<file path="src/rtl/div32_seq.sv">
// Sequential 32-bit restoring divider: one quotient bit per clock, start/done handshake.
// Define DIV32_SIGNED_EN for two's-complement operands (sign fix-up on the DONE-entry register).
module div32_seq (
  input  logic        clk,
  input  logic        rst,
  input  logic        start,
  input  logic [31:0] a,
  input  logic [31:0] b,
  output logic        busy,
  output logic        done,
  output logic        dz,
  output logic [31:0] quotient,
  output logic [31:0] remainder
);

  typedef enum logic [1:0] {ST_IDLE, ST_BUSY, ST_DONE} state_t;

  state_t      state_q, state_d;
  logic [4:0]  count_q, count_d;
  logic [31:0] divisor_q, divisor_d;
  logic [31:0] rem_q, rem_d;
  logic [31:0] quo_q, quo_d;
  logic [31:0] quotient_q, quotient_d;
  logic [31:0] remainder_q, remainder_d;
  logic        dz_q, dz_d;

  logic [32:0] r_shift, trial;
  logic [31:0] r_next, q_next;
  logic [31:0] mag_a, mag_b, res_q, res_r;

`ifdef DIV32_SIGNED_EN
  logic neg_q_q, neg_q_d, neg_r_q, neg_r_d;

  always_comb begin
    mag_a = a[31] ? (32'd0 - a) : a;
    mag_b = b[31] ? (32'd0 - b) : b;
    res_q = neg_q_q ? (32'd0 - q_next) : q_next;
    res_r = neg_r_q ? (32'd0 - r_next) : r_next;
  end
`else
  always_comb begin
    mag_a = a;
    mag_b = b;
    res_q = q_next;
    res_r = r_next;
  end
`endif

  always_comb begin
    // R is shifted into 33 bits so divisors above 2^31 never lose the carried-out bit
    r_shift = {rem_q, quo_q[31]};
    trial   = r_shift - {1'b0, divisor_q};
    if (!trial[32]) begin
      r_next = trial[31:0];
      q_next = {quo_q[30:0], 1'b1};
    end else begin
      r_next = r_shift[31:0];
      q_next = {quo_q[30:0], 1'b0};
    end
  end

  always_comb begin
    state_d     = state_q;
    count_d     = count_q;
    divisor_d   = divisor_q;
    rem_d       = rem_q;
    quo_d       = quo_q;
    quotient_d  = quotient_q;
    remainder_d = remainder_q;
    dz_d        = dz_q;
`ifdef DIV32_SIGNED_EN
    neg_q_d     = neg_q_q;
    neg_r_d     = neg_r_q;
`endif
    case (state_q)
      ST_IDLE: begin
        if (start) begin
          if (b == 32'd0) begin
            state_d     = ST_DONE;
            quotient_d  = 32'hFFFF_FFFF;
            remainder_d = a;
            dz_d        = 1'b1;
          end else begin
            state_d   = ST_BUSY;
            divisor_d = mag_b;
            quo_d     = mag_a;
            rem_d     = 32'd0;
            count_d   = 5'd0;
`ifdef DIV32_SIGNED_EN
            neg_q_d   = a[31] ^ b[31];
            neg_r_d   = a[31];
`endif
          end
        end
      end
      ST_BUSY: begin
        rem_d   = r_next;
        quo_d   = q_next;
        count_d = count_q + 5'd1;
        if (count_q == 5'd31) begin
          state_d     = ST_DONE;
          quotient_d  = res_q;
          remainder_d = res_r;
          dz_d        = 1'b0;
        end
      end
      ST_DONE: state_d = ST_IDLE;
      default: state_d = ST_IDLE;
    endcase
  end

  always_ff @(posedge clk) begin
    if (!rst) begin
      state_q     <= ST_IDLE;
      count_q     <= 5'd0;
      divisor_q   <= 32'd0;
      rem_q       <= 32'd0;
      quo_q       <= 32'd0;
      quotient_q  <= 32'd0;
      remainder_q <= 32'd0;
      dz_q        <= 1'b0;
`ifdef DIV32_SIGNED_EN
      neg_q_q     <= 1'b0;
      neg_r_q     <= 1'b0;
`endif
    end else begin
      state_q     <= state_d;
      count_q     <= count_d;
      divisor_q   <= divisor_d;
      rem_q       <= rem_d;
      quo_q       <= quo_d;
      quotient_q  <= quotient_d;
      remainder_q <= remainder_d;
      dz_q        <= dz_d;
`ifdef DIV32_SIGNED_EN
      neg_q_q     <= neg_q_d;
      neg_r_q     <= neg_r_d;
`endif
    end
  end

  assign busy      = (state_q == ST_BUSY);
  assign done      = (state_q == ST_DONE);
  assign dz        = dz_q;
  assign quotient  = quotient_q;
  assign remainder = remainder_q;

endmodule
</file>
<file path="config.mk">
export PLATFORM = ihp-sg13g2
export DESIGN_NAME = div32_seq
export DESIGN_NICKNAME = d
export VERILOG_FILES = /design/src/rtl/div32_seq.sv
export SDC_FILE = /design/constraint.sdc
export NUM_CORES = 1
export LEC_CHECK = 0
export ABC_AREA = 1
export BUFFER_PORTS_ARGS = -buffer_cell sg13g2_buf_2
export CAP_MARGIN = 20
export CORE_AREA = 25 25 203 206
export DETAILED_ROUTE_END_ITERATION = 6
export DIE_AREA = 0 0 228 231
export GPL_TIMING_DRIVEN = 0
export PLACE_DENSITY = 0.78
export SLEW_MARGIN = 30
export SYNTH_ARGS = -nofsm -noshare
export SYNTH_HDL_FRONTEND = slang
export SYNTH_SLANG_ARGS = --single-unit
export TNS_END_PERCENT = 50
</file>
<file path="constraint.sdc">
create_clock -name clk -period 3 [get_ports clk]
set_input_delay 0.6 -clock clk [delete_from_list [all_inputs] [get_ports clk]]
set_output_delay 0.6 -clock clk [all_outputs]
set_load 0.05 [all_outputs]
</file>
<file path="ihp-sg13g2_excerpts/config.mk">
# Some lines of ihp-sg13g2/config.mk
# A value set with ?= is a default, which the design's own settings replace.
export DONT_USE_CELLS += \
sg13g2_lgcp_1 \
sg13g2_sighold \
sg13g2_slgcp_1 \
sg13g2_dfrbp_2
export IO_PLACER_V ?= Metal2
export IO_PLACER_H ?= Metal3
export MIN_ROUTING_LAYER    ?= Metal2
export MAX_ROUTING_LAYER    ?= Metal5
</file>
<file path="ihp-sg13g2_excerpts/tech.lef">
# Some lines of ihp-sg13g2/lef/sg13g2_tech.lef
LAYER Metal2
  TYPE ROUTING ;
  DIRECTION VERTICAL ;
  PITCH 0.48 ;
  WIDTH 0.20 ;
END Metal2
LAYER Metal3
  TYPE ROUTING ;
  DIRECTION HORIZONTAL ;
  PITCH 0.42 ;
  WIDTH 0.20 ;
END Metal3
LAYER Metal4
  TYPE ROUTING ;
  DIRECTION VERTICAL ;
  PITCH 0.48 ;
  WIDTH 0.20 ;
END Metal4
LAYER Metal5
  TYPE ROUTING ;
  DIRECTION HORIZONTAL ;
  PITCH 0.42 ;
  WIDTH 0.20 ;
END Metal5
# Some lines of ihp-sg13g2/lef/sg13g2_stdcell.lef
SITE CoreSite
  CLASS CORE ;
  SIZE 0.48 BY 3.78 ;
END CoreSite
</file>
<file path="ihp-sg13g2_excerpts/setRC.tcl">
# Some lines of ihp-sg13g2/setRC.tcl
# kohm/um and pF/um, for estimates until the routed wires are extracted.
set_layer_rc -layer Metal2 -resistance 2.53519E-03 -capacitance 1.69121E-04
set_layer_rc -layer Metal3 -resistance 1.54329E-03 -capacitance 1.82832E-04
set_layer_rc -layer Metal4 -resistance 6.31424E-04 -capacitance 1.66454E-04
set_layer_rc -layer Metal5 -resistance 6.84051E-04 -capacitance 8.57431E-05
set_wire_rc -signal -resistance 2.07259E-03 -capacitance 1.73072E-04
set_wire_rc -clock -resistance 2.48603E-03 -capacitance 1.44812E-04
</file>
<file path="ihp-sg13g2_excerpts/cells.lib">
/* An excerpt, not the whole library; the values are those that the flow read. Cells: for some kinds
   of gate, the type with the most instances after synthesis of run 1. It also covers part of the
   worst setup path after synthesis of run 1. Delay tables are given for some arcs of that path, cut
   to the rows and columns near its slews and loads. Where several tables fit an arc's edges, the
   slowest sets its delay; tables that set no delay on this path are left out. Further tables are
   examples, with their first few index points only. Other cells, attributes and tables are omitted.
   */
/* ihp-sg13g2/lib/sg13g2_stdcell_typ_1p20V_25C.lib */
library (sg13g2_stdcell_typ_1p20V_25C) {
  delay_model : table_lookup;
  capacitive_load_unit (1,pf);
  leakage_power_unit : "1pW";
  time_unit : "1ns";
  voltage_unit : "1V";
  nom_temperature : 25;
  nom_voltage : 1.2;
  operating_conditions (sg13g2_stdcell_typ_1p20V_25C) {
    process : 1;
    temperature : 25;
    voltage : 1.2;
  }
  power_lut_template (POWER_7x7ds1) {
    variable_1 : input_transition_time;
    variable_2 : total_output_net_capacitance;
  }
  lu_table_template (TIMING_DELAY_7x7ds1) {
    variable_1 : input_net_transition;
    variable_2 : total_output_net_capacitance;
  }
  power_lut_template (passive_POWER_7x1ds1) {
    variable_1 : input_transition_time;
  }
  cell (sg13g2_a21oi_1) {
    area : 9.072;
    cell_leakage_power : 114.477;
    pin (Y) {
      direction : "output";
      function : "!((A1*A2)+B1)";
      max_capacitance : 0.3;
      timing () {
        related_pin : "A1";
        timing_sense : negative_unate;
        timing_type : combinational;
        cell_rise (TIMING_DELAY_7x7ds1) {
          index_1 ("0.0186, 0.0966");
          index_2 ("0.001, 0.0234, 0.039");
          values ( \
            "0.0469102, 0.178703, 0.268736", \
            "0.0726478, 0.211162, 0.301619" \
          );
        }
      }
      internal_power () {
        related_pin : "B1";
        rise_power (POWER_7x7ds1) {
          index_1 ("0.0186, 0.0966");
          index_2 ("0.001, 0.0234");
          values ( \
            "0.00220478, 0.00264468", \
            "0.00214634, 0.00240001" \
          );
        }
      }
    }
    pin (A1) {
      direction : "input";
      capacitance : 0.00301392;
    }
    pin (A2) {
      direction : "input";
      capacitance : 0.00304949;
    }
    pin (B1) {
      direction : "input";
      capacitance : 0.00287829;
    }
  }
  cell (sg13g2_a22oi_1) {
    area : 10.8486;
    pin (Y) {
      direction : "output";
      function : "!((A1*A2)+(B1*B2))";
      max_capacitance : 0.3;
      timing () {
        related_pin : "A1";
        timing_sense : negative_unate;
        timing_type : combinational;
        when : "(A2 * B1)";
        cell_fall (TIMING_DELAY_7x7ds1) {
          index_1 ("0.0186, 0.0966, 0.174");
          index_2 ("0.001, 0.0234");
          values ( \
            "0.0444888, 0.13967", \
            "0.0760862, 0.181709", \
            "0.0964667, 0.219119" \
          );
        }
      }
    }
    pin (A1) {
      direction : "input";
      capacitance : 0.00310361;
    }
    pin (A2) {
      direction : "input";
      capacitance : 0.00309569;
    }
    pin (B1) {
      direction : "input";
      capacitance : 0.00303787;
    }
    pin (B2) {
      direction : "input";
      capacitance : 0.00301539;
    }
  }
  cell (sg13g2_buf_8) {
    area : 23.5872;
    pin (X) {
      direction : "output";
      function : "A";
      max_capacitance : 2.4;
      timing () {
        related_pin : "A";
        timing_sense : positive_unate;
        timing_type : combinational;
        cell_rise (TIMING_DELAY_7x7ds1) {
          index_1 ("0.0966, 0.174, 0.3294");
          index_2 ("0.001, 0.1872");
          values ( \
            "0.0936785, 0.167695", \
            "0.118276, 0.194256", \
            "0.153844, 0.234287" \
          );
        }
      }
    }
    pin (A) {
      direction : "input";
      capacitance : 0.00856578;
    }
  }
  cell (sg13g2_dfrbpq_1) {
    area : 48.9888;
    cell_leakage_power : 510.516;
    pin (Q) {
      direction : "output";
      function : "IQ";
      max_capacitance : 0.3;
      timing () {
        related_pin : "CLK";
        timing_sense : non_unate;
        timing_type : rising_edge;
        cell_rise (TIMING_DELAY_7x7ds1) {
          index_1 ("0.0186, 0.0966");
          index_2 ("0.001, 0.0234");
          values ( \
            "0.156312, 0.221556", \
            "0.193883, 0.259702" \
          );
        }
      }
    }
    pin (CLK) {
      direction : "input";
      capacitance : 0.00276968;
      internal_power () {
        rise_power (passive_POWER_7x1ds1) {
          index_1 ("0.0186, 0.0966, 0.174");
          values ( \
            "0.0110468, 0.0106605, 0.0106869" \
          );
        }
      }
    }
    pin (D) {
      direction : "input";
      capacitance : 0.00141962;
    }
    pin (RESET_B) {
      direction : "input";
      capacitance : 0.00508666;
    }
    ff (IQ,IQN) {
      clear : "RESET_B'";
      clocked_on : "CLK";
      next_state : "D";
    }
  }
  cell (sg13g2_inv_4) {
    area : 10.8864;
    pin (Y) {
      direction : "output";
      function : "!(A)";
      max_capacitance : 1.2;
      timing () {
        related_pin : "A";
        timing_sense : negative_unate;
        timing_type : combinational;
        cell_fall (TIMING_DELAY_7x7ds1) {
          index_1 ("0.0186, 0.0966");
          index_2 ("0.001, 0.0936");
          values ( \
            "0.0162646, 0.0721143", \
            "0.0319803, 0.117677" \
          );
        }
      }
    }
    pin (A) {
      direction : "input";
      capacitance : 0.0112211;
    }
  }
  cell (sg13g2_nand2_2) {
    area : 10.8864;
    pin (Y) {
      direction : "output";
      function : "!(A*B)";
      max_capacitance : 0.6;
      timing () {
        related_pin : "B";
        timing_sense : negative_unate;
        timing_type : combinational;
        cell_fall (TIMING_DELAY_7x7ds1) {
          index_1 ("0.0186, 0.0966");
          index_2 ("0.001, 0.0468");
          values ( \
            "0.0335398, 0.133185", \
            "0.0573555, 0.170153" \
          );
        }
      }
    }
    pin (A) {
      direction : "input";
      capacitance : 0.00559162;
    }
    pin (B) {
      direction : "input";
      capacitance : 0.00571313;
    }
  }
  cell (sg13g2_nor2_1) {
    area : 7.2576;
    cell_leakage_power : 82.9235;
    pin (Y) {
      direction : "output";
      function : "!(A+B)";
      max_capacitance : 0.3;
    }
    pin (A) {
      direction : "input";
      capacitance : 0.00304068;
    }
    pin (B) {
      direction : "input";
      capacitance : 0.00291906;
    }
  }
  cell (sg13g2_nor2_2) {
    area : 10.8864;
    pin (Y) {
      direction : "output";
      function : "!(A+B)";
      max_capacitance : 0.3;
      timing () {
        related_pin : "B";
        timing_sense : negative_unate;
        timing_type : combinational;
        cell_rise (TIMING_DELAY_7x7ds1) {
          index_1 ("0.0186, 0.0966, 0.174");
          index_2 ("0.001, 0.0234, 0.039, 0.0648");
          values ( \
            "0.0310609, 0.0993172, 0.144975, 0.219761", \
            "0.0515849, 0.133242, 0.179925, 0.255235", \
            "0.062146, 0.161613, 0.212425, 0.289809" \
          );
        }
      }
    }
    pin (A) {
      direction : "input";
      capacitance : 0.00580332;
    }
    pin (B) {
      direction : "input";
      capacitance : 0.00560432;
    }
  }
  cell (sg13g2_o21ai_1) {
    area : 9.072;
    cell_leakage_power : 126.64;
    pin (Y) {
      direction : "output";
      function : "!((A1+A2)*B1)";
      max_capacitance : 0.3;
    }
    pin (A1) {
      direction : "input";
      capacitance : 0.00337155;
    }
    pin (A2) {
      direction : "input";
      capacitance : 0.0033406;
    }
    pin (B1) {
      direction : "input";
      capacitance : 0.00320963;
    }
  }
}
</file>
## Word-level counts from Yosys, hierarchy flattened

Cells that the tools add are included.

- Register bits after elaboration: 168
- Input port bits: 67
- Word-level logic and storage cells: 52

- $add $sub $neg: 2
- Equal/unequal tests: 7
- Mux-type cells: 27
- Bitwise logic cells: 1
- Reductions and logical operators: 7

Operators by type and width:

| kind | count |
|---|---|
| 32-bit two-way mux | 11 |
| 32-bit one-hot mux with 2 select lines | 4 |
| 33-bit by 32-bit subtractor with 33-bit output | 1 |
| 32-bit logical NOT | 1 |
| 5-bit two-way mux | 2 |
| 5-bit one-hot mux with 2 select lines | 1 |
| 2-bit two-way mux | 3 |
| 2-bit != test, second input constant | 3 |
| 3-bit AND reduction | 2 |
| 5-bit by 1-bit adder with 5-bit output, second input constant | 1 |
| 5-bit equality test, second input constant | 1 |
| 1-bit two-way mux | 4 |
| 2-bit one-hot mux with 2 select lines | 1 |
| 4-bit AND reduction | 1 |
| 2-bit by 1-bit equality test with 1-bit output, second input constant | 1 |
| 2-bit equality test, second input constant | 1 |
| 2-bit logical NOT | 1 |
| 2-bit by 1-bit != test with 1-bit output, second input constant | 1 |
| 1-bit one-hot mux with 2 select lines | 1 |
| 2-bit AND reduction | 1 |
| 2-bit nonzero test | 1 |
| 1-bit inverter | 1 |

## Logic depth before layout (Yosys ltp)

Gate-level depths: netlist of run 1.

- Depth after elaboration: 4
- Depth in mapped cells: 38
- Mapped depth without buffers: 38

## Least setup slack after synthesis of run 1

No wires, ideal clock.

- Path kind: flip-flop to flip-flop
- Start point: register rem_q[0]
- End point: register rem_q[10]
- Arrival time: 2.655 ns
- Data required time: 2.874 ns
- Slack: 0.219 ns
- Cell stages (with the launch flop): 38
- Path buffers: 1
- Period minus slack after synthesis: 2.781 ns
- Cells stage by stage: dfrbpq_1 inv_4 nand2_2 a21oi_2 nand2_2 nand3_1 nand2_2 nand2_2 nand2_2 nand3_1 nand2_2 nand3_1 nand2_2 nand3_1 nand2_2 nand3_1 nand2_2 nand3_1 [... 2 more ...] nand2_2 nand3_1 nand2_2 nand3_1 nand2_2 nand3_1 nand2_2 nand3_1 nand2_2 nand2_2 nand2_2 nand2_2 nand3_1 nand2_2 nor2_2 buf_8 a22oi_1 a21oi_1

- Cells in the longest elaborated chain, start to end: 3

Ends and longest elaborated chain:

| what | line | RTL |
|---|---|---|
| start, declared | 21 | `logic [31:0] rem_q, rem_d;` |
| start signal, assigned | 130 | `rem_q <= rem_d;` |
| 33-bit by 32-bit subtractor with 33-bit output | 52 | `trial = r_shift - {1'b0, divisor_q};` |
| 32-bit two-way mux | 53 | `if (!trial[32]) begin` |
| 32-bit one-hot mux with 2 select lines | 75 | `case (state_q)` |

Every way passes these cells.
A chain may end at the register's enable or synchronous reset.

## Worst setup path in the final report of run 1

- Start point: register rem_q[0]
- End point: register remainder_q[10] (netlist: remainder[10])

- Cells in the longest elaborated chain, start to end: 4

Ends and longest elaborated chain:

| what | line | RTL |
|---|---|---|
| 33-bit by 32-bit subtractor with 33-bit output | 52 |  |
| 32-bit two-way mux | 53 |  |
| 32-bit two-way mux | 100 | `if (count_q == 5'd31) begin` |
| 32-bit one-hot mux with 2 select lines | 75 |  |
| end signal, assigned | 133 | `remainder_q <= remainder_d;` |
| end, declared | 24 | `logic [31:0] remainder_q, remainder_d;` |

Every way passes these cells. The select of a mux whose other input is x is not followed.

## Cells and area after synthesis of run 1, for the excerpt's cell types

Instances and area:

| library cell | count | area (um2) |
|---|---|---|
| a21oi_1 | 194 | 1760.0 |
| dfrbpq_1 | 168 | 8230.1 |
| o21ai_1 | 132 | 1197.5 |
| nor2_1 | 94 | 682.2 |
| a22oi_1 | 50 | 542.4 |
| nand2_2 | 24 | 261.3 |
| buf_8 | 3 | 70.8 |
| nor2_2 | 2 | 21.8 |
| inv_4 | 1 | 10.9 |
| other types (19) | 408 | 3378.4 |
| all cells | 1076 | 16155.3 |

## Cell delays on the worst setup path before layout of run 1

No wires, ideal clock.

- Path kind: flip-flop to flip-flop
- Clock arrival at the launching flip-flop: 0.0000 ns

Arcs:

| library cell | timing arc | edges | input slew (ns) | fanout | output load (pF) | arc delay (ns) | arrival at the output (ns) |
|---|---|---|---|---|---|---|---|
| dfrbpq_1 | CLK -> Q | rise -> rise | 0.0000 | 3 | 0.0177 | 0.1958 | 0.1958 |
| inv_4 | A -> Y | rise -> fall | 0.0811 | 2 | 0.0110 | 0.0374 | 0.2332 |
| nand2_2 | A -> Y | fall -> rise | 0.0251 | 2 | 0.0093 | 0.0344 | 0.2676 |
| a21oi_2 | A2 -> Y | rise -> fall | 0.0384 | 2 | 0.0106 | 0.0686 | 0.3362 |
| nand2_2 | A -> Y | fall -> rise | 0.0537 | 2 | 0.0058 | 0.0369 | 0.3731 |
| nand3_1 | A -> Y | rise -> fall | 0.0337 | 2 | 0.0083 | 0.0943 | 0.4674 |
| nand2_2 | A -> Y | fall -> rise | 0.0940 | 2 | 0.0109 | 0.0577 | 0.5251 |
| nand2_2 | A -> Y | rise -> fall | 0.0463 | 1 | 0.0055 | 0.0458 | 0.5709 |
| nand2_2 | A -> Y | fall -> rise | 0.0416 | 2 | 0.0059 | 0.0338 | 0.6046 |
| nand3_1 | A -> Y | rise -> fall | 0.0352 | 2 | 0.0077 | 0.0911 | 0.6957 |
| nand2_2 | A -> Y | fall -> rise | 0.0934 | 2 | 0.0059 | 0.0478 | 0.7435 |
| nand3_1 | A -> Y | rise -> fall | 0.0371 | 2 | 0.0077 | 0.0918 | 0.8352 |
| [... 14 more ...] | -- | -- | -- | -- | -- | -- | -- |
| nand2_2 | A -> Y | fall -> rise | 0.0948 | 2 | 0.0058 | 0.0480 | 1.8583 |
| nand3_1 | A -> Y | rise -> fall | 0.0372 | 1 | 0.0055 | 0.0780 | 1.9362 |
| nand2_2 | A -> Y | fall -> rise | 0.0757 | 2 | 0.0108 | 0.0519 | 1.9882 |
| nand2_2 | A -> Y | rise -> fall | 0.0432 | 1 | 0.0055 | 0.0449 | 2.0331 |
| nand2_2 | A -> Y | fall -> rise | 0.0344 | 2 | 0.0108 | 0.0394 | 2.0725 |
| nand2_2 | A -> Y | rise -> fall | 0.0424 | 2 | 0.0057 | 0.0451 | 2.1176 |
| nand3_1 | A -> Y | fall -> rise | 0.0346 | 2 | 0.0121 | 0.0641 | 2.1817 |
| nand2_2 | B -> Y | rise -> fall | 0.0747 | 4 | 0.0140 | 0.0815 | 2.2632 |
| nor2_2 | B -> Y | fall -> rise | 0.0579 | 4 | 0.0292 | 0.1336 | 2.3968 |
| buf_8 | A -> X | rise -> rise | 0.1405 | 10 | 0.0307 | 0.1196 | 2.5164 |
| a22oi_1 | A1 -> Y | rise -> fall | 0.0342 | 2 | 0.0061 | 0.0729 | 2.5893 |
| a21oi_1 | A1 -> Y | fall -> rise | 0.0676 | 1 | 0.0014 | 0.0656 | 2.6549 |

- Arrival time: 2.6549 ns
- Data required time: 2.8737 ns
- Slack: 0.2188 ns

==> metrics.txt, run 1 <==
RSZ-0062 raised after global routing yes; CP Max Fanout 8; Global Route Usage Sum 13.4%; total power 6950 uW; Starting Density 51.3%; largest family of logic cells by synthesized area compound AO/OA/AOI/OAI gates; Synth Cell Area 16200 sq um; H-tree depth 5; CP dominant cell by count nand2_2; Worst EP arrival 4.03 ns; Final Cycle Share 126%; WL/cell 28.7 um; Metal3 WL 19800 um; top cells by area, synth dfrbpq_1 (51%), a21oi_1 (11%), o21ai_1 (7.4%); n_diodes 0; final wirelength 52100 um; Pleak 0.688 uW; GRT overflow 0; clk root buf buf_8; Skew-Pair Late Insertion Delay 0.38 ns; Metal2 WL 24300 um; drt first-iter violations 879; Syn Inst Count 1076; critical path class register to register; Max Fclk 264 MHz; Core ar. 31500 sq um; status finished with violations; flops & latches, synth 168; first-pass GRT wire length 80000 um; # Taps 0; post-synth top area share 50.9%; Slew @ Worst Pin 0.394 ns; PortBufs 132; max-fanout violation count 1; Slew headroom 84.3%; Worst VDD drop 0.00832 V; CTS tree built; critical path capture point type register; final hold violation count 0; Power Dens Cells 298 nW/um^2; first-pass detailed-route iteration total 5; library cells used by synthesis 28; final core utilization 74.1%; mux share of post-synthesis cell area 0%; Final Slew Violations 0; largest net degree at the start of global routing 17; Metal4 Wirelength 7800 um; Final Cell Area 23300 sq um; Final setup viols 66; Die H 231 um; Die ar. 52700 sq um; Req. time, crit path 3.25 ns; Top Family by Delay on Critical Path simple AND/OR/NAND/NOR gates; antenna-violating nets left 0; register area share after synthesis 50.9%; final worst setup slack -0.786 ns; Rows 47; simple-gate share of the synthesized area 18.2%; DPL Wire Length 31400 um; Top FF cell, synth dfrbpq_1; Worst-path clk slew 0.03 ns; Yosys warning total 1; clk sinks 168; residual DRC count 0; CP max stage cell dfrbpq_2; RD Place Congestion 0.557; nets 1872; hold crit path type register to register; post-synthesis xor/xnor area fraction 2.43%; via density per instance 6.09; area fraction in compound gates after synthesis 22.0%; min Tclk post-route 3.79 ns; cts hold-fix bufs 0; vias in the first global route 11000; Area Overhead vs Synth 44.2%; CTS buffer count 49; antenna violations before repair 0; area leader, netlist dfrbpq_1; vias 11000; startpoint type of the worst setup path register; Buf/Inv on CP 6; crit-path max cell delay 0.21 ns; Max Cap Viol 0; io pins 134; Setup TNS -46.24 ns; Die X 228 um; Mapped Avg Cell Area 15.0 sq um; Clock Path Buffers 3; skew final 0.0108 ns; share of post-route cells with drive strength above 1 14.7%; failing checks fanout limit, setup timing; dpl cell area 19000 sq um
-- cells in the mapped netlist, drive strengths merged (21+ instances only) --
cell type	n
nor2b	56
a21oi	196
nand2	97
nor2	96
xnor2	21
inv	68
o21ai	132
dfrbpq	168
nand3	60
buf	82
nand2b	26
a22oi	50
-- routing by layer --
metal / GRT usage (%) / part of all wire (%)
Metal2: 32.5 / 47
Metal3: 17.7 / 38
Metal4: 5.17 / 15
Metal5: 0.133 / 0.39
-- path summary, 6_finish.rpt --
path | slack (ns) | cells after the start | start | to
setup reg to reg | -0.79 | 41 | rem_q[0] | remainder[10]
hold / removal | 0.30 | 2 | quotient[7] | quotient[7]
hold reg to reg | 0.30 | 2 | quotient[7] | quotient[7]
setup / recovery | -0.79 | 41 | rem_q[0] | remainder[10]
-- final cells by class --
type | instances | area (sq um)
Sequential cell | 168 | 8240
Fill cell | 1364 | 8160
Multi-Input combinational cell | 757 | 7030
Timing Repair Buffer | 511 | 4210
Clock buffer | 49 | 1500
Tie cell | 168 | 1220
Buffer | 82 | 679
Inverter | 68 | 385
Clock inverter | 8 | 43.5
-- worst min-delay path: cells and delay by family (launching register included) --
family	cells	cell delay (ns)
DFF	1	0.18
AOI/OAI and AO/OA	1	0.04
and+or+nand+nor	1	0.04
-- state kept, by name, summed over array words and instances (netlist names) --
register / cells
quo_q: 32
state_q: 2
divisor_q: 32
rem_q: 32
quotient: 32
count_q: 5
dz: 1
remainder: 32
-- placed cells by master, fill, tap and decap left out, drive strengths merged --
| cell type | n |
|---|---|
| and2 | 1 |
| xor2 | 6 |
| nor2b | 56 |
| inv | 76 |
| nand2 | 97 |
| nand4 | 2 |
| nor4 | 8 |
| dfrbpq | 168 |
| nand3 | 60 |
| a21oi | 196 |
| nor3 | 3 |
| buf | 642 |
| xnor2 | 21 |
| nand3b | 1 |
| a221oi | 1 |
| nor2 | 96 |
| nand2b | 26 |
| a21o | 1 |
| o21ai | 132 |
| tiehi | 168 |
| a22oi | 50 |
-- logic make-up (layout without fill, tap and decap cells) --
| kind of cell | Yosys count | in the layout |
|---|---|---|
| other | 1 | 168 |
| flip-flops | 168 | 168 |
| AO/OA/AOI/OAI | 380 | 380 |
| XOR/XNOR | 27 | 27 |
| buffers and inverters | 150 | 718 |
| AND/OR/NAND/NOR | 350 | 350 |
-- where the power goes --
part	internal, uW	switching [uW]
registers	3270	86.2
logic	437	747
clock network	1590	815
total	5300	1650
-- repair_timing --
action                     in CTS  in global routing
pin swaps                      21                 39
setup endpoints to repair      66                 66
resized for setup              33                 38
hold endpoints to repair        0                  0
setup buffers                 390                 30
-- per-stage QoR --
stage               cells  worst slack [ns]  hold slack, ns
global route         1811            -0.944           0.310
floorplan            1243             0.219           0.270
finish               1811            -0.786           0.296
detailed placement   1441            -0.603           0.287
CTS                  1866            -0.330           0.296
global placement     1375            -0.240           0.282
Note: power is estimated with default switching activity, not from simulation.
==> run 2, diff against run 1 <==
BUFFER_PORTS_ARGS = not set   (was -buffer_cell sg13g2_buf_2)
CORE_AREA = 25 25 195 198   (was 25 25 203 206)
DIE_AREA = 0 0 220 223   (was 0 0 228 231)
DONT_BUFFER_PORTS = 1   (was not set)
PLACE_DENSITY = 0.79   (was 0.78)
==> run 2 against run 1 <==
Net effect:
- the run still ends with fanout limit, setup timing unresolved
- hold slack improved by 0.0040 ns
- flip-flop and latch count is the same
- routed wire length up 1.5%
- clock skew rose by 0.0045 ns
- first-iteration DRC count is 46% higher
- via count up 0.72%
- final area decreased by 2.6%
- sequential power increased by 5%
- critical endpoint is now rem_q[10]
- fmax is 5.2% lower
==> metrics.txt, run 2 (synthesized netlist as in run 1, its figures left out) <==
antenna violations before repair 0 (unchanged); final hold violation count 0 (unchanged); Power Dens Cells 309 nW/um^2 (+3.6%); residual DRC count 0 (unchanged); Core ar. 28800 sq um (-8.4%); antenna-violating nets left 0 (unchanged); cts hold-fix bufs 0 (unchanged); skew final 0.0152 ns (+0.00447 ns); Area Overhead vs Synth 40.4%; Starting Density 56.1% (+4.7 points); register share of total power 50.2% (+1.9 points); Die ar. 49100 sq um (-6.9%); CTS buffer count 49 (unchanged); Switching Share 24.1% (+0.33 points); DPL Wire Length 31200 um (-0.71%); Pleak 0.560 uW (-19%); first-pass GRT wire length 78000 um (-2.5%); Die X 220 um (-3.5%); Req. time, crit path 3.24 ns (about the same); # Taps 0 (unchanged); Die H 223 um (-3.5%); Rows 45 (-4.3%); Final Cycle Share 133% (+6.9 points); Worst VDD drop 0.00473 V (-43%); placed cell count 1309 (-9.2%); combinational share of power 15.7% (-1.4 points); Sequential Area 8240 sq um (about the same); status finished with violations; uppermost layer routed Metal5; final wirelength 52900 um (+1.5%); Post-Layout Cell Count 1759 (-2.9%); n_diodes 0 (unchanged); vias 11100 (+0.72%); final worst setup slack -0.993 ns (-0.207 ns); Clk network pwr share 34.0% (-0.6 points); largest net degree at the start of global routing 17 (unchanged); Multi-input gate area 7050 sq um (+0.36%); min Tclk post-route 3.99 ns (+0.207 ns); CTS tree built; CP Max Fanout 2 (-6); clk sinks 168 (unchanged); crit-path max cell delay 0.20 ns (about the same); critical path class register to register; Final setup viols 66 (unchanged); Final Slew Violations 0 (unchanged); Global Route Usage Sum 14.3% (+0.92 points); Slew headroom 79.4% (-4.9 points); Hold WS 0.300 ns (+0.00397 ns); Metal4 Wirelength 8260 um (+6.0%); commonest non-fill, non-tap cell in the layout buf_1; CP dominant cell by count buf_1; most frequent cells in the layout buf_1 (515), a21oi_1 (178), tiehi (168), dfrbpq_1 (163), o21ai_1 (132); Skew-Pair Late Insertion Delay 0.38 ns (about the same); Metal2 WL 24700 um (+1.8%); Clock Path Buffers 3 (unchanged); Top Family by Delay on Critical Path buffers and inverters; clk root buf buf_8; Slew @ Worst Pin 0.516 ns (+0.123 ns); H-tree depth 5 (unchanged); GRT overflow 0 (unchanged); via density per instance 6.31 (+3.7%); WL/cell 30.1 um (+4.5%); Worst-path clk slew 0.04 ns (about the same); io pins 134 (unchanged); share of post-route cells with drive strength above 1 8.24% (-6.5 points); nets 1820 (-2.8%); Filler Cell Count 1122 (-18%); Int Power 5320 uW (+0.47%); Buf/Inv on CP 34 (+28); vias in the first global route 10600 (-4.0%); first-pass detailed-route iteration total 5 (unchanged); CP max stage cell dfrbpq_2; Switch Pwr 1690 uW (+2.3%); drt first-iter violations 1285 (+46%); Max Cap Viol 0 (unchanged); Worst EP arrival 4.24 ns (+0.21 ns); Metal3 WL 19600 um (-0.67%); RD Place Congestion 0.569 (+2.0%); hold crit path type register to register; RSZ-0062 raised after global routing yes; Setup TNS -41.40 ns (+4.84 ns); total power 7010 uW (+0.91%); register-to-register setup slack -0.99 ns (-0.21 ns); PortBufs 0 (-100%); Max Fclk 250 MHz (-5.2%); failing checks fanout limit, setup timing; startpoint type of the worst setup path register; max-fanout violation count 1 (unchanged); critical path capture point type register
run 2: cell types whose count changed in the layout (fill, tap and decap cells not counted), moves of 2 or more:
cell     delta
a21oi_1     -2
buf_1      +74
a21oi_2     +2
nor2b_2     +2
nand2_1     +2
nand2_2     -2
nor3_2      +2
nor3_1      -2
buf_2     -126
nor2b_1     -2
run 2: metrics by stage:
step	util [%]	setup WS, ns	instance area (sq um)
3_3_place_gp	60.3	-0.268	17400
5_1_grt	78.7	-1.18	22700
3_5_place_dp	61.9	-0.618	17800
6_report	78.7	-0.993	22700
4_1_cts	78.1	-0.275	22500
2_1_floorplan	-	0.219	17400
run 2: cell type report:
| type | count | area share (%) |
|---|---|---|
| buffer | 79 | 2.75 |
| clock buffer | 49 | 6.63 |
| clock inverter | 8 | 0.192 |
| inverter | 68 | 1.67 |
| multi-input combinational | 757 | 31.1 |
| sequential | 168 | 36.3 |
| tie | 168 | 5.37 |
| timing repair buffer | 462 | 16.0 |
run 2: repair_timing:
| item | in CTS | in global routing |
|---|---|---|
| endpoints found under the setup margin | 66 | 66 |
| pin swaps | 37 | 39 |
| endpoints found under the hold margin | 0 | 0 |
| resized for setup | 39 | 43 |
| setup buffers | 435 | 79 |
run 2: metal layers:
| metal | vias to the layer above | GRT usage (%) |
|---|---|---|
| Metal5 | - | 0 |
| Metal2 | 5087 | 35.7 |
| Metal4 | 41 | 6.02 |
| Metal1 | 5006 | - |
| Metal3 | 969 | 18.3 |
run 2: power by group through the flow:
| stage | Combinational [uW] | Clock, uW | Sequential (uW) |
|---|---|---|---|
| finish | 1100 | 2390 | 3520 |
| global route | 1200 | 2490 | 3540 |
| CTS | 925 | 2340 | 3520 |
| detailed placement | 553 | 0 | 3540 |
| global placement | 501 | 0 | 3540 |
| floorplan | 395 | 0 | 3490 |
run 2: worst paths after layout:
check,endpoint,cells past startpoint,startpoint
worst max-delay path,rem_q[10],49,rem_q[0]
worst min-delay path,divisor_q[27],2,divisor_q[27]
worst max register to register,rem_q[10],49,rem_q[0]
worst min register to register,divisor_q[27],2,divisor_q[27]
run 2: worst register-to-register path, delay by kind of cell (launching register included):
family                 cells  stage delay, ns
AOI/OAI and AO/OA          4            0.30
DFF                        1            0.20
buffers and inverters     34            2.53
and+or+nand+nor           11            0.89
==> run 3, diff against run 2 <==
==> constraint.sdc (replaced) <==
create_clock -name clk -period 3 [get_ports clk]
set_input_delay 0.15 -clock clk [delete_from_list [all_inputs] [get_ports clk]]
set_output_delay 0.15 -clock clk [all_outputs]
set_load 0.05 [all_outputs]
==> run 3 against run 2 <==
Net effect:
- the run still ends with fanout limit, setup timing unresolved
- register-to-register slack better by 0.12 ns
- clock power about the same
- final cell count up 2.2%
- total power up 0.61%
- final area up 3.9%
- non-clock buffer count up 38
- combinational power about the same
- fmax up 3.2%
- flip-flop and latch count unchanged
- highest routed layer unchanged
- count of clock-buffer cells in the layout unchanged
- first-iteration DRC count down 6.8%
- core utilization up 3.1 points
==> metrics.txt, run 3 (synthesized netlist as in run 1, its figures left out) <==
status finished with violations; failing checks fanout limit, setup timing; H-tree depth 5 (unchanged); Die ar. 49100 sq um (unchanged); Req. time, crit path 3.25 ns (about the same); clk sinks 168 (unchanged); CP max stage cell dfrbpq_2; io pins 134 (unchanged); min Tclk post-route 3.87 ns (-0.122 ns); Global Route Usage Sum 15.3% (+1.0 points); Clock Path Buffers 3 (unchanged); Worst VDD drop 0.0104 V (+120%); Max Fclk 258 MHz (+3.2%); residual DRC count 0 (unchanged); critical path class register to register; total power 7050 uW (+0.61%); Core ar. 28800 sq um (unchanged); via density per instance 6.40 (+1.4%); Pleak 0.533 uW (-4.8%); Rows 45 (unchanged); Final Cycle Share 129% (-4.1 points); # Taps 0 (unchanged); antenna violations before repair 0 (unchanged); Power Dens Cells 299 nW/um^2 (-3.2%); share of post-route cells with drive strength above 1 8.35% (+0.10 points); vias 11500 (+3.6%); Buf/Inv on CP 32 (-5.9%); max-fanout violation count 1 (unchanged); hold crit path type input pin to register; vias in the first global route 11100 (+5.2%); CTS tree built; most frequent cells in the layout buf_1 (487), a21oi_1 (176), tiehi (168), dfrbpq_1 (163), o21ai_1 (132); Final Slew Violations 0 (unchanged); largest net degree at the start of global routing 17 (unchanged); dpl cell area 17800 sq um (unchanged); Final setup viols 66 (unchanged); PortBufs 0 (unchanged); CP dominant cell by count buf_1; n_diodes 0 (unchanged); Max Cap Viol 0 (unchanged); Die X 220 um (unchanged); final worst setup slack -0.871 ns (+0.122 ns); final hold violation count 0 (unchanged); RD Place Congestion 0.569 (unchanged); Top Family by Delay on Critical Path buffers and inverters; startpoint type of the worst setup path register; WL/cell 31.3 um (+4.2%); commonest non-fill, non-tap cell in the layout buf_1; clk root buf buf_8; critical path capture point type register; CTS buffer count 49 (unchanged); drt first-iter violations 1197 (-6.8%); Slew headroom 81.0% (+1.6 points); DPL Wire Length 31200 um (unchanged); nets 1858 (+2.1%); Final Cell Area 23600 sq um (+3.9%); Setup TNS -43.82 ns (-2.42 ns); Worst-path clk slew 0.03 ns (about the same); GRT overflow 0 (unchanged); final wirelength 56300 um (+6.5%); first-pass detailed-route iteration total 5 (unchanged); Skew-Pair Late Insertion Delay 0.38 ns (about the same); Starting Density 56.1% (unchanged); skew final 0.0213 ns (+0.00606 ns); Area Overhead vs Synth 45.9%; Worst EP arrival 4.12 ns (-0.12 ns); crit-path max cell delay 0.20 ns (about the same); CP Max Fanout 2 (unchanged); final core utilization 81.8% (+3.1 points); RSZ-0062 raised after global routing yes; Die H 223 um (unchanged); Slew @ Worst Pin 0.476 ns (-0.0399 ns); antenna-violating nets left 0 (unchanged); Hold WS 0.0167 ns (-0.283 ns); first-pass GRT wire length 83500 um (+7.0%)
-- run 3: cell types whose count changed in the layout (fill, tap and decap cells not counted), sizes merged --
cell,previous run,this run
buf,590,564
dlygate4sd3,0,64
-- run 3: where the power goes --
part           total (uW)  switching, uW  internal [uW]
combinational        1130            646            488
clock                2390            803           1590
sequential           3520            254           3270
total                7050           1700           5350
-- run 3: area by class of cell --
cell class	instances	area [sq um]
Timing Repair Buffer	499	4490
Clock buffer	49	1500
Sequential cell	168	8240
Tie cell	168	1220
Multi-Input combinational cell	757	7070
Clock inverter	8	43.5
Buffer	80	631
Fill cell	1023	5250
Inverter	68	379
-- run 3: stage by stage --
stage	setup WS, ns	std cells
floorplan	0.219	1243
global placement	-0.268	1243
detailed placement	-0.618	1309
CTS	-0.275	1834
global route	-1.03	1797
finish	-0.871	1797
-- run 3: metal layers --
metal / wire length [um] / track usage, % / share of wire (%)
Metal4: 10100 / 6.85 / 18
Metal2: 25200 / 38.4 / 45
Metal3: 20800 / 19.2 / 37
Metal5: 218 / 0.0285 / 0.39
-- run 3: repair_timing --
item                                    in CTS  in global routing
pin swaps                                   37                 38
endpoints found under the setup margin      66                 66
gates resized for setup                     39                 46
endpoints found under the hold margin       66                  0
gates cloned                                 0                  0
setup buffers                              435                 51
hold buffers                                64                  0
-- run 3: worst paths after layout --
kind                 startpoint       endpoint  slack, ns  cells past startpoint
setup reg to reg       rem_q[0]      rem_q[10]      -0.87                     47
hold reg to reg   divisor_q[27]  divisor_q[27]       0.30                      2
hold / removal            start     state_q[1]       0.02                      3
setup / recovery       rem_q[0]      rem_q[10]      -0.87                     47
-- run 3: worst reg2reg max path, delay by kind of cell, from the launching register on --
family | cells | stage delay, ns
AOI/OAI and AO/OA | 3 | 0.22
and+or+nand+nor | 12 | 0.98
DFF | 1 | 0.20
buffers and inverters | 32 | 2.37
